--- src/rtl/uart_pkg.sv ---
// Shared definitions for the UART receive path: FSM state encodings,
// parity-type constants, default widths and a 2-of-3 vote helper.
package uart_pkg;

  localparam int DATA_WIDTH_DEF     = 8;
  localparam int PRESCALE_WIDTH_DEF = 6;

  // Receive FSM encodings
  localparam logic [2:0] ST_IDLE   = 3'd0;
  localparam logic [2:0] ST_START  = 3'd1;
  localparam logic [2:0] ST_DATA   = 3'd2;
  localparam logic [2:0] ST_PARITY = 3'd3;
  localparam logic [2:0] ST_STOP   = 3'd4;

  // PAR_TYP values
  localparam logic PAR_EVEN = 1'b0;
  localparam logic PAR_ODD  = 1'b1;

  // 2-of-3 vote used when three samples per bit are taken
  function automatic logic majority3(input logic a, input logic b, input logic c);
    return (a & b) | (a & c) | (b & c);
  endfunction

endpackage

--- src/rtl/uart_rx_sampler.sv ---
// Bit timing for the UART receiver: edge counter within a bit, data-bit
// counter, and the registered bit sample.
// Build option UART_RX_MAJORITY_SAMPLE_EN: vote over three samples centred
// on the mid-bit point instead of one sample; timing is the same in both
// builds because the result is always published at edge_cnt == mid+1.
module uart_rx_sampler
  import uart_pkg::*;
#(
  parameter int DATA_WIDTH     = DATA_WIDTH_DEF,
  parameter int PRESCALE_WIDTH = PRESCALE_WIDTH_DEF,
  parameter int BIT_CNT_W      = (DATA_WIDTH > 1) ? $clog2(DATA_WIDTH) : 1
) (
  input  logic                      clk,
  input  logic                      rst_n,
  input  logic                      run,
  input  logic                      in_data,
  input  logic                      rx_in,
  input  logic [PRESCALE_WIDTH-1:0] prescale,
  output logic                      sampled_bit,
  output logic                      sample_stb,
  output logic                      bit_end,
  output logic [BIT_CNT_W-1:0]      bit_cnt
);

  logic [PRESCALE_WIDTH-1:0] edge_cnt_r;
  logic [PRESCALE_WIDTH-1:0] last_edge_s;
  logic [PRESCALE_WIDTH-1:0] mid_s;
  logic                      s_mid_r;
  logic                      vote_s;

  assign last_edge_s = prescale - PRESCALE_WIDTH'(1);
  assign mid_s       = prescale >> 1;
  assign bit_end     = run && (edge_cnt_r == last_edge_s);

  // Edge counter: 0..prescale-1 per bit, held at 0 while idle
  always_ff @(posedge clk or negedge rst_n) begin
    if (!rst_n) begin
      edge_cnt_r <= '0;
    end else if (!run || bit_end) begin
      edge_cnt_r <= '0;
    end else begin
      edge_cnt_r <= edge_cnt_r + PRESCALE_WIDTH'(1);
    end
  end

  // Data-bit counter, advances at each data bit boundary
  always_ff @(posedge clk or negedge rst_n) begin
    if (!rst_n) begin
      bit_cnt <= '0;
    end else if (!in_data) begin
      bit_cnt <= '0;
    end else if (bit_end) begin
      bit_cnt <= bit_cnt + BIT_CNT_W'(1);
    end else begin
      bit_cnt <= bit_cnt;
    end
  end

  // Mid-bit sample capture
  always_ff @(posedge clk or negedge rst_n) begin
    if (!rst_n) begin
      s_mid_r <= 1'b0;
    end else if (run && (edge_cnt_r == mid_s)) begin
      s_mid_r <= rx_in;
    end else begin
      s_mid_r <= s_mid_r;
    end
  end

`ifdef UART_RX_MAJORITY_SAMPLE_EN
  logic s_early_r;

  // Early sample one cycle before mid-bit for the vote
  always_ff @(posedge clk or negedge rst_n) begin
    if (!rst_n) begin
      s_early_r <= 1'b0;
    end else if (run && (edge_cnt_r == (mid_s - PRESCALE_WIDTH'(1)))) begin
      s_early_r <= rx_in;
    end else begin
      s_early_r <= s_early_r;
    end
  end

  // The late sample is the live line at edge_cnt == mid+1
  assign vote_s = majority3(s_early_r, s_mid_r, rx_in);
`else
  assign vote_s = s_mid_r;
`endif

  // Publish the bit value and a strobe at edge_cnt == mid+1
  always_ff @(posedge clk or negedge rst_n) begin
    if (!rst_n) begin
      sampled_bit <= 1'b0;
      sample_stb  <= 1'b0;
    end else if (run && (edge_cnt_r == (mid_s + PRESCALE_WIDTH'(1)))) begin
      sampled_bit <= vote_s;
      sample_stb  <= 1'b1;
    end else begin
      sampled_bit <= sampled_bit;
      sample_stb  <= 1'b0;
    end
  end

endmodule

--- src/rtl/uart_rx.sv ---
// UART receive core: start detection, LSB-first deserialization, optional
// parity and stop-bit checks, one registered result pulse per frame.
// Build option UART_RX_MAJORITY_SAMPLE_EN selects 3-sample majority voting
// in uart_rx_sampler; default is a single mid-bit sample.
module uart_rx
  import uart_pkg::*;
#(
  parameter int DATA_WIDTH     = DATA_WIDTH_DEF,
  parameter int PRESCALE_WIDTH = PRESCALE_WIDTH_DEF
) (
  input  logic                      CLK,
  input  logic                      RST,
  input  logic                      RX_IN,
  input  logic                      PAR_EN,
  input  logic                      PAR_TYP,
  input  logic [PRESCALE_WIDTH-1:0] Prescale,
  output logic [DATA_WIDTH-1:0]     P_DATA,
  output logic                      data_valid,
  output logic                      par_err,
  output logic                      stp_err
);

  localparam int BIT_CNT_W = (DATA_WIDTH > 1) ? $clog2(DATA_WIDTH) : 1;
  localparam logic [BIT_CNT_W-1:0] LAST_BIT = BIT_CNT_W'(DATA_WIDTH - 1);

  logic [2:0]                state_r;
  logic [2:0]                state_nxt;
  logic                      par_en_r;
  logic                      par_typ_r;
  logic [PRESCALE_WIDTH-1:0] prescale_r;
  logic [DATA_WIDTH-1:0]     shift_r;
  logic                      glitch_r;
  logic                      par_flag_r;
  logic                      stp_flag_r;
  logic                      sampled_bit_s;
  logic                      sample_stb_s;
  logic                      bit_end_s;
  logic [BIT_CNT_W-1:0]      bit_cnt_s;
  logic                      run_s;
  logic                      in_data_s;

  // Expected parity bit for a payload: even -> XOR of data, odd -> inverted
  function automatic logic calc_parity(input logic [DATA_WIDTH-1:0] d, input logic typ);
    return (^d) ^ typ;
  endfunction

  assign run_s     = (state_r != ST_IDLE);
  assign in_data_s = (state_r == ST_DATA);

  uart_rx_sampler #(
    .DATA_WIDTH     (DATA_WIDTH),
    .PRESCALE_WIDTH (PRESCALE_WIDTH),
    .BIT_CNT_W      (BIT_CNT_W)
  ) u_sampler (
    .clk         (CLK),
    .rst_n       (RST),
    .run         (run_s),
    .in_data     (in_data_s),
    .rx_in       (RX_IN),
    .prescale    (prescale_r),
    .sampled_bit (sampled_bit_s),
    .sample_stb  (sample_stb_s),
    .bit_end     (bit_end_s),
    .bit_cnt     (bit_cnt_s)
  );

  // Next-state logic for the frame FSM
  always_comb begin
    state_nxt = state_r;
    case (state_r)
      ST_IDLE: begin
        if (!RX_IN) state_nxt = ST_START;
        else        state_nxt = ST_IDLE;
      end
      ST_START: begin
        if (bit_end_s) state_nxt = glitch_r ? ST_IDLE : ST_DATA;
        else           state_nxt = ST_START;
      end
      ST_DATA: begin
        if (bit_end_s && (bit_cnt_s == LAST_BIT)) state_nxt = par_en_r ? ST_PARITY : ST_STOP;
        else                                      state_nxt = ST_DATA;
      end
      ST_PARITY: begin
        if (bit_end_s) state_nxt = ST_STOP;
        else           state_nxt = ST_PARITY;
      end
      ST_STOP: begin
        if (bit_end_s) state_nxt = ST_IDLE;
        else           state_nxt = ST_STOP;
      end
      default: state_nxt = ST_IDLE;
    endcase
  end

  // State register
  always_ff @(posedge CLK or negedge RST) begin
    if (!RST) begin
      state_r <= ST_IDLE;
    end else begin
      state_r <= state_nxt;
    end
  end

  // Frame config latch, deserializer, check flags and result pulses
  always_ff @(posedge CLK or negedge RST) begin
    if (!RST) begin
      par_en_r   <= 1'b0;
      par_typ_r  <= 1'b0;
      prescale_r <= '0;
      shift_r    <= '0;
      glitch_r   <= 1'b0;
      par_flag_r <= 1'b0;
      stp_flag_r <= 1'b0;
      P_DATA     <= '0;
      data_valid <= 1'b0;
      par_err    <= 1'b0;
      stp_err    <= 1'b0;
    end else begin
      data_valid <= 1'b0;
      par_err    <= 1'b0;
      stp_err    <= 1'b0;
      case (state_r)
        ST_IDLE: begin
          if (!RX_IN) begin
            par_en_r   <= PAR_EN;
            par_typ_r  <= PAR_TYP;
            prescale_r <= Prescale;
            glitch_r   <= 1'b0;
            par_flag_r <= 1'b0;
            stp_flag_r <= 1'b0;
          end
        end
        ST_START: begin
          // A high mid-bit sample means the falling edge was noise
          if (sample_stb_s) glitch_r <= sampled_bit_s;
        end
        ST_DATA: begin
          if (sample_stb_s) shift_r <= {sampled_bit_s, shift_r[DATA_WIDTH-1:1]};
        end
        ST_PARITY: begin
          if (sample_stb_s) par_flag_r <= (sampled_bit_s != calc_parity(shift_r, par_typ_r));
        end
        ST_STOP: begin
          if (sample_stb_s) stp_flag_r <= ~sampled_bit_s;
          if (bit_end_s) begin
            if (!par_flag_r && !stp_flag_r) begin
              data_valid <= 1'b1;
              P_DATA     <= shift_r;
            end else begin
              par_err <= par_flag_r;
              stp_err <= stp_flag_r;
            end
          end
        end
        default: ;
      endcase
    end
  end

endmodule

--- config.mk ---
export PLATFORM = ihp-sg13g2
export DESIGN_NAME = uart_rx
export DESIGN_NICKNAME = d
export VERILOG_FILES = /design/src/rtl/uart_pkg.sv /design/src/rtl/uart_rx_sampler.sv /design/src/rtl/uart_rx.sv
export SDC_FILE = /design/constraint.sdc
export NUM_CORES = 1
export LEC_CHECK = 0
export BUFFER_PORTS_ARGS = -buffer_cell sg13g2_buf_4
export CAP_MARGIN = 15
export CORE_MARGIN = 20
export CORE_UTILIZATION = 30
export DETAILED_ROUTE_END_ITERATION = 8
export PLACE_DENSITY_LB_ADDON = 0.12
export REMOVE_ABC_BUFFERS = 1
export SYNTH_ARGS = -nofsm -noshare
export SYNTH_HDL_FRONTEND = slang
export SYNTH_SLANG_ARGS = --single-unit
--- constraint.sdc ---
create_clock -name CLK -period 1.8 [get_ports CLK]
set_input_delay 0.09 -clock CLK [delete_from_list [all_inputs] [get_ports CLK]]
set_output_delay 0.09 -clock CLK [all_outputs]
set_load 0.02 [all_outputs]
==> results.ini, run 1 <==
[synthesis]
synth_compound_area_share_pct=7.422
synth_area_leaders=dfrbpq_1 54%, mux2_1 12%, xnor2_1 5.7%, nor2_1 2.8%, o21ai_1 2.7%
synth_top_cells_by_count=45 x dfrbpq_1, 26 x mux2_1, 16 x nor2_1, 16 x xnor2_1
synth_cells=211
synthesis.area_um2=4081
synth_xor_xnor_area_share_pct=7.115
synth_top_area_cell=dfrbpq_1
yosysSeqAreaShare_pct=54.03
ys_types=31
synth.avg_cell_area_um2=19.34
synthMuxAreaShare_pct=11.56
yosysMostFrequentCell=dfrbpq_1
synth_ff_type=dfrbpq_1
synth_comb_area_leader=simple AND/OR/NAND/NOR gates
synthDominantCellAreaShare_pct=54.03
ys_ff_latch=45
yosysWarnings=1
synth-simple-area-share_pct=16.94

[route]
viasPerCell=6.099
drt-metal2-wl_um=3495
drtAntennaViolNets=0
drc=0
vias=1537
post_drt_wl_per_cell_um=25.74
routed-wl-metal4_um=25
dr.max_layer_used=Metal4
dr.pass1.iters=4
initialDrtViolationCount=42
routed_wl_um=6487
dr_wl_metal3_um=2967

[timing]
max_slew.worst_pin.slew_ns=0.4664
fin_crit_sh_pct=83.32
fmaxAchievable_mhz=666.8
fanout_violations=0
hold_viol=0
skew_ns=0.01011
final.setup.tns_ns=0
slew_violations=0
rsz0062_at_grt=no
setup-violations-final=0
fin_crit_ns=1.500
relSlewSlack_pct=81.40

[hold_path]
hp-class=in2reg
hold_end=prescale_r[4]$_DFFE_PN0P_
worstHoldPathCells=3
hold_start=Prescale[4]

[clocking]
clock_latency_ns=0.24
ctsResizeCount=0
cts_max_path_buffers=2
tritoncts=done
clock-root-buffer=buf_4
cts_made_buffers=9
cts.clk_slew.worst_paths_ns=0.05
clock-sinks=45
cts.htree.levels=3

[global_route]
antenna_found_initial=0
gr-total-overflow=0
grt_pass1_vias=1726
grt_pass1_wl_um=10400
grt_max_degree=9
grt_usage_pct=3.924

[critical_path]
worstSetupStartpointType=flop
crit_start=prescale_r[1]$_DFFE_PN0P_
reg2reg_depth=7
cp.required_ns=1.91
crit_slowest_cell=a221oi_1
rr_startpoint=prescale_r[1]$_DFFE_PN0P_
cp.arrival_ns=1.61
cp_top_family=compound AO/OA/AOI/OAI gates
rrSetupSlack_ns=0.30
max_stage_delay_ns=0.33
worstSetupPathType=reg2reg
timing.rr.end=par_err$_DFF_PN0_
end_kind=flop
critical_path_depth=7
critPathMaxFanout=8
path_cells=buf_1 > nor2b_1 > a22oi_1 > a21o_1 > a221oi_1 > and3_1 > and2_1
cp_num_buf_inv=1

[finish]
drive_gt1_share_pct=13.10
final_cell_area_um2=4574
fin_nets=262
area_growth_pct=12.09
n_antenna_cell=0

[pwr]
p_switching_mw=0.7364
p_per_area_nw_per_um2=645.1
pwr-share-clk_pct=13.9
swShare_pct=24.95
irDropWorstVdd_mv=3.859
power_frac_seq_pct=61.3
combPwrFrac_pct=24.8
leakage_nw=556.9
p_int_mw=2.214

[floorplan]
die_x_um=156.6
rows=30
core_area_um2=13170
io_pins=22
die_y_um=156.6
n_tap_cell=0
start_util_pct=30.98
die_area_um2=24530

[placed_design]
gp_congestion=0.4807
io_buffers=21
dp_hpwl_um=4987
place_area_um2=4411

[status]
status=finished, final reports clean

[flow_run]
drv_cap=0

[through the flow]
| stage | power (mW) | setup slack [ns] | util (%) | std cells | hold slack, ns |
|---|---|---|---|---|---|
| after floorplan | 2.366 | 0.2680 | - | 205 | 0.1856 |
| after global placement | 2.577 | 0.2552 | 33.48 | 239 | 0.2556 |
| after detailed placement | 2.565 | 0.2664 | 33.48 | 239 | 0.2537 |
| after CTS | 2.982 | 0.2496 | 34.72 | 252 | 0.01003 |
| after global routing | 3.116 | 0.1441 | 34.72 | 252 | 0.01436 |
| final | 2.951 | 0.3002 | 34.72 | 252 | 0.02338 |
[metal layers]
metal | vias up | global-route usage, %
Metal1 | 842 | -
Metal2 | 688 | 9.593
Metal5 | - | 0
Metal3 | 7 | 6.458
Metal4 | 0 | 0
[area by class of cell]
class                      count  area, um^2
timing repair buffer          35       417.3
fill                         857        8598
sequential                    45        2205
multi-input combinational    151        1756
clock inverter                 3       16.33
inverter                       9       48.99
clock buffer                   9       130.6
[flip-flops by register name (all words and copies together) (netlist names)]
register / cells
P_DATA: 8
shift_r: 8
prescale_r: 6
u_sampler.edge_cnt_r: 6
state_r: 3
u_sampler.bit_cnt: 3
data_valid: 1
glitch_r: 1
par_en_r: 1
par_err: 1
par_flag_r: 1
par_typ_r: 1
stp_err: 1
stp_flag_r: 1
u_sampler.s_mid_r: 1
u_sampler.sample_stb: 1
u_sampler.sampled_bit: 1
[worst reg2reg max path: stages, from the launching register on]
cell      delay [ns]
dfrbpq_1        0.21
buf_1           0.16
nor2b_1         0.13
a22oi_1         0.08
a21o_1          0.16
a221oi_1        0.33
and3_1          0.22
and2_1          0.09
[cell families (layout without fill, tap and decap cells)]
logic type / Yosys count / count (layout)
AO/OA/AOI/OAI: 29 / 29
multiplexers: 26 / 26
flip-flops: 45 / 45
buffers and inverters: 15 / 56
XOR/XNOR: 20 / 20
AND/OR/NAND/NOR: 76 / 76
[how the worst max path moves through the flow]
| stage | to | slack, ns |
|---|---|---|
| 6_report | par_err$_DFF_PN0_ | 0.30 |
| 5_1_grt | par_err$_DFF_PN0_ | 0.14 |
| 4_1_cts | u_sampler.edge_cnt_r[1]$_DFF_PN0_ | 0.25 |
| 3_5_place_dp | u_sampler.edge_cnt_r[1]$_DFF_PN0_ | 0.27 |
| 3_3_place_gp | u_sampler.edge_cnt_r[2]$_DFF_PN0_ | 0.26 |
| 2_1_floorplan | P_DATA[0]$_DFFE_PN0P_ | 0.27 |
[cell usage in the layout, fill, tap and decap left out, types with 6 or more instances in the layout]
master,count
dfrbpq_1,45
buf_4,30
mux2_1,26
xnor2_1,16
nor2_1,16
nand2_1,12
inv_1,12
o21ai_1,12
buf_1,12
nand2b_1,10
nor2b_1,9
a21oi_1,6
[power by group through the flow]
stage | Combinational, mW | Sequential (mW) | Clock (mW)
global route | 0.814 | 1.84 | 0.467
detailed placement | 0.734 | 1.83 | 0
finish | 0.731 | 1.81 | 0.411
floorplan | 0.577 | 1.79 | 0
global placement | 0.741 | 1.84 | 0
CTS | 0.738 | 1.81 | 0.432
[repair_timing]
action | CTS | global route
endpoints found under the hold margin | 1 | 0
hold buffers | 1 | 0
setup buffers | 0 | 0
(Power assumes the default switching activity.)
==> run 2, diff against run 1 <==
- clock period: 1.8 -> 1.5 ns (I/O delays scaled with it)
==> run 2 against run 1 <==
Wire length up 1.2%. Highest routed layer unchanged. Final area up 2.1%. Sequential cell count unchanged. Die area unchanged. Non-clock buffer count up 9.
==> results.ini, run 2 (synthesis gave the netlist of run 1 again) <==
[global_route]
gr-total-overflow=0  ; unchanged
grt_pass1_wl_um=10220  ; was 10400 um
grt_pass1_vias=1630  ; was 1726
grt_usage_pct=3.903  ; was 3.924%
antenna_found_initial=0  ; unchanged
grt_max_degree=9  ; unchanged

[timing]
slew_violations=0  ; unchanged
fin_crit_sh_pct=92.71  ; was 83.32%
skew_ns=0.006665  ; was 0.01011 ns
rsz0062_at_grt=no  ; unchanged
max_slew.worst_pin.slew_ns=0.4710  ; was 0.4664 ns
hold_viol=0  ; unchanged
fin_crit_ns=1.391  ; was 1.500 ns
fanout_violations=0  ; unchanged
fmaxAchievable_mhz=719.1  ; was 666.8 MHz
relSlewSlack_pct=81.21  ; was 81.40%
setup-violations-final=0  ; unchanged

[finish]
fin_util_pct=35.44  ; was 34.72%
n_antenna_cell=0  ; unchanged
reg_top3=P_DATA (8), shift_r (8)  ; unchanged
final_common_cell=dfrbpq_1  ; unchanged
fin_nets=271  ; was 262
drive_gt1_share_pct=13.03  ; was 13.10%
num-fill-cells=855  ; was 857
fin_cells=261  ; was 252
area_growth_pct=14.41  ; was 12.09%
final_cell_mix=45 x dfrbpq_1, 30 x buf_4, 26 x mux2_1, 17 x buf_1  ; was 45 x dfrbpq_1, 30 x buf_4, 26 x mux2_1, 16 x xnor2_1, 16 x nor2_1

[floorplan]
start_util_pct=30.98  ; unchanged
rows=30  ; unchanged
core_area_um2=13170  ; unchanged
die_x_um=156.6  ; unchanged
n_tap_cell=0  ; unchanged
die_y_um=156.6  ; unchanged
die_area_um2=24530  ; unchanged
io_pins=22  ; unchanged

[route]
drtAntennaViolNets=0  ; unchanged
routed-wl-metal4_um=33  ; was 25 um
initialDrtViolationCount=48  ; was 42
viasPerCell=5.808  ; was 6.099
dr.pass1.iters=4  ; unchanged
post_drt_wl_per_cell_um=25.15  ; was 25.74 um
vias=1516  ; was 1537
drc=0  ; unchanged
dr_wl_metal3_um=3095  ; was 2967 um
routed_wl_um=6565  ; was 6487 um
dr.max_layer_used=Metal4  ; unchanged
drt-metal2-wl_um=3435  ; was 3495 um

[flow_run]
drv_cap=0  ; unchanged

[critical_path]
cp_num_buf_inv=1  ; unchanged
path_cells=or4_1 > mux2_1 > or4_1 > a221oi_1 > buf_1 > mux2_1  ; was buf_1 > nor2b_1 > a22oi_1 > a21o_1 > a221oi_1 > and3_1 > and2_1
timing.rr.end=P_DATA[1]$_DFFE_PN0P_  ; was par_err$_DFF_PN0_
reg2reg_depth=6  ; was 7
cp_top_family=simple AND/OR/NAND/NOR gates  ; was compound AO/OA/AOI/OAI gates
max_stage_delay_ns=0.24  ; was 0.33 ns
worstSetupPathType=reg2reg  ; unchanged
worstSetupStartpointType=flop  ; unchanged
rr_startpoint=prescale_r[1]$_DFFE_PN0P_  ; unchanged
end_kind=flop  ; unchanged
crit_slowest_cell=or4_1  ; was a221oi_1
cp.arrival_ns=1.51  ; was 1.61 ns
critPathMaxFanout=6  ; was 8
critical_path_depth=6  ; was 7
cp.required_ns=1.62  ; was 1.91 ns
rrSetupSlack_ns=0.11  ; was 0.30 ns

[pwr]
irDropWorstVdd_mv=5.664  ; was 3.859 mV
p_per_area_nw_per_um2=765.7  ; was 645.1 nW/um^2
leakage_nw=551.3  ; was 556.9 nW

[clocking]
cts_max_path_buffers=2  ; unchanged
clock_latency_ns=0.24  ; about the same
clock-sinks=45  ; unchanged
tritoncts=done  ; unchanged
clock-root-buffer=buf_4  ; unchanged
cts_made_buffers=9  ; unchanged
postCtsSetupBuffers=0  ; unchanged
cts.clk_slew.worst_paths_ns=0.05  ; about the same
cts.htree.levels=3  ; unchanged

[placed_design]
dpl.cell_count=245  ; was 239
gp_congestion=0.4827  ; was 0.4807
io_buffers=21  ; unchanged
dp_hpwl_um=4985  ; was 4987 um

[status]
status=finished, final reports clean  ; unchanged

[hold_path]
worstHoldPathCells=2  ; was 3
hold_end=prescale_r[1]$_DFFE_PN0P_  ; was prescale_r[4]$_DFFE_PN0P_
hp-class=in2reg  ; unchanged
hold_start=Prescale[1]  ; was Prescale[4]

==> run 2: worst max-delay path by stage <==
stage,start,end,slack (ns)
final,prescale_r[1]$_DFFE_PN0P_,P_DATA[1]$_DFFE_PN0P_,0.11
after global routing,prescale_r[1]$_DFFE_PN0P_,P_DATA[4]$_DFFE_PN0P_,0.01
after CTS,prescale_r[1]$_DFFE_PN0P_,P_DATA[6]$_DFFE_PN0P_,0.04
after detailed placement,prescale_r[1]$_DFFE_PN0P_,P_DATA[6]$_DFFE_PN0P_,0.06
after global placement,prescale_r[0]$_DFFE_PN0P_,P_DATA[4]$_DFFE_PN0P_,0.08
after floorplan,prescale_r[1]$_DFFE_PN0P_,P_DATA[0]$_DFFE_PN0P_,-0.03
==> run 2: repair_timing <==
item                       in CTS  in global routing
setup endpoints to repair       0                  5
hold endpoints to repair        2                  2
hold buffers                    2                  2
resized for setup               0                  1
==> run 2: final cells by class <==
cell class	count	area [um^2]	share of cell area, %
flip-flops and latches	45	2205	47.22
clock inverters	3	16.33	0.3498
inverters	9	48.99	1.049
clock buffers	9	130.6	2.798
multi-input cells	151	1756	37.62
repair buffers	44	511.7	10.96
==> run 2: stage by stage <==
step / setup slack (ns) / power [mW] / setup TNS (ns) / area [um^2] / hold WS (ns)
global placement: 0.08446 / 3.101 / 0 / 4454 / 0.2372
CTS: 0.04216 / 3.602 / 0 / 4634 / 0.01603
detailed placement: 0.05746 / 3.093 / 0 / 4454 / 0.2387
floorplan: -0.03205 / 2.840 / -0.2564 / 4010 / 0.1706
finish: 0.1094 / 3.575 / 0 / 4668 / 0.02653
global route: 0.009582 / 3.771 / 0 / 4668 / 0.0002728
==> run 2: report_power, final <==
group	switching [mW]	internal (mW)
sequential	0.185	1.98
clock	0.274	0.227
combinational	0.438	0.473
==> run 2: metal layers <==
layer / track usage, % / up-vias
Metal5: 0 / -
Metal4: 0 / 0
Metal3: 6.617 / 4
Metal2: 9.290 / 652
Metal1: - / 860
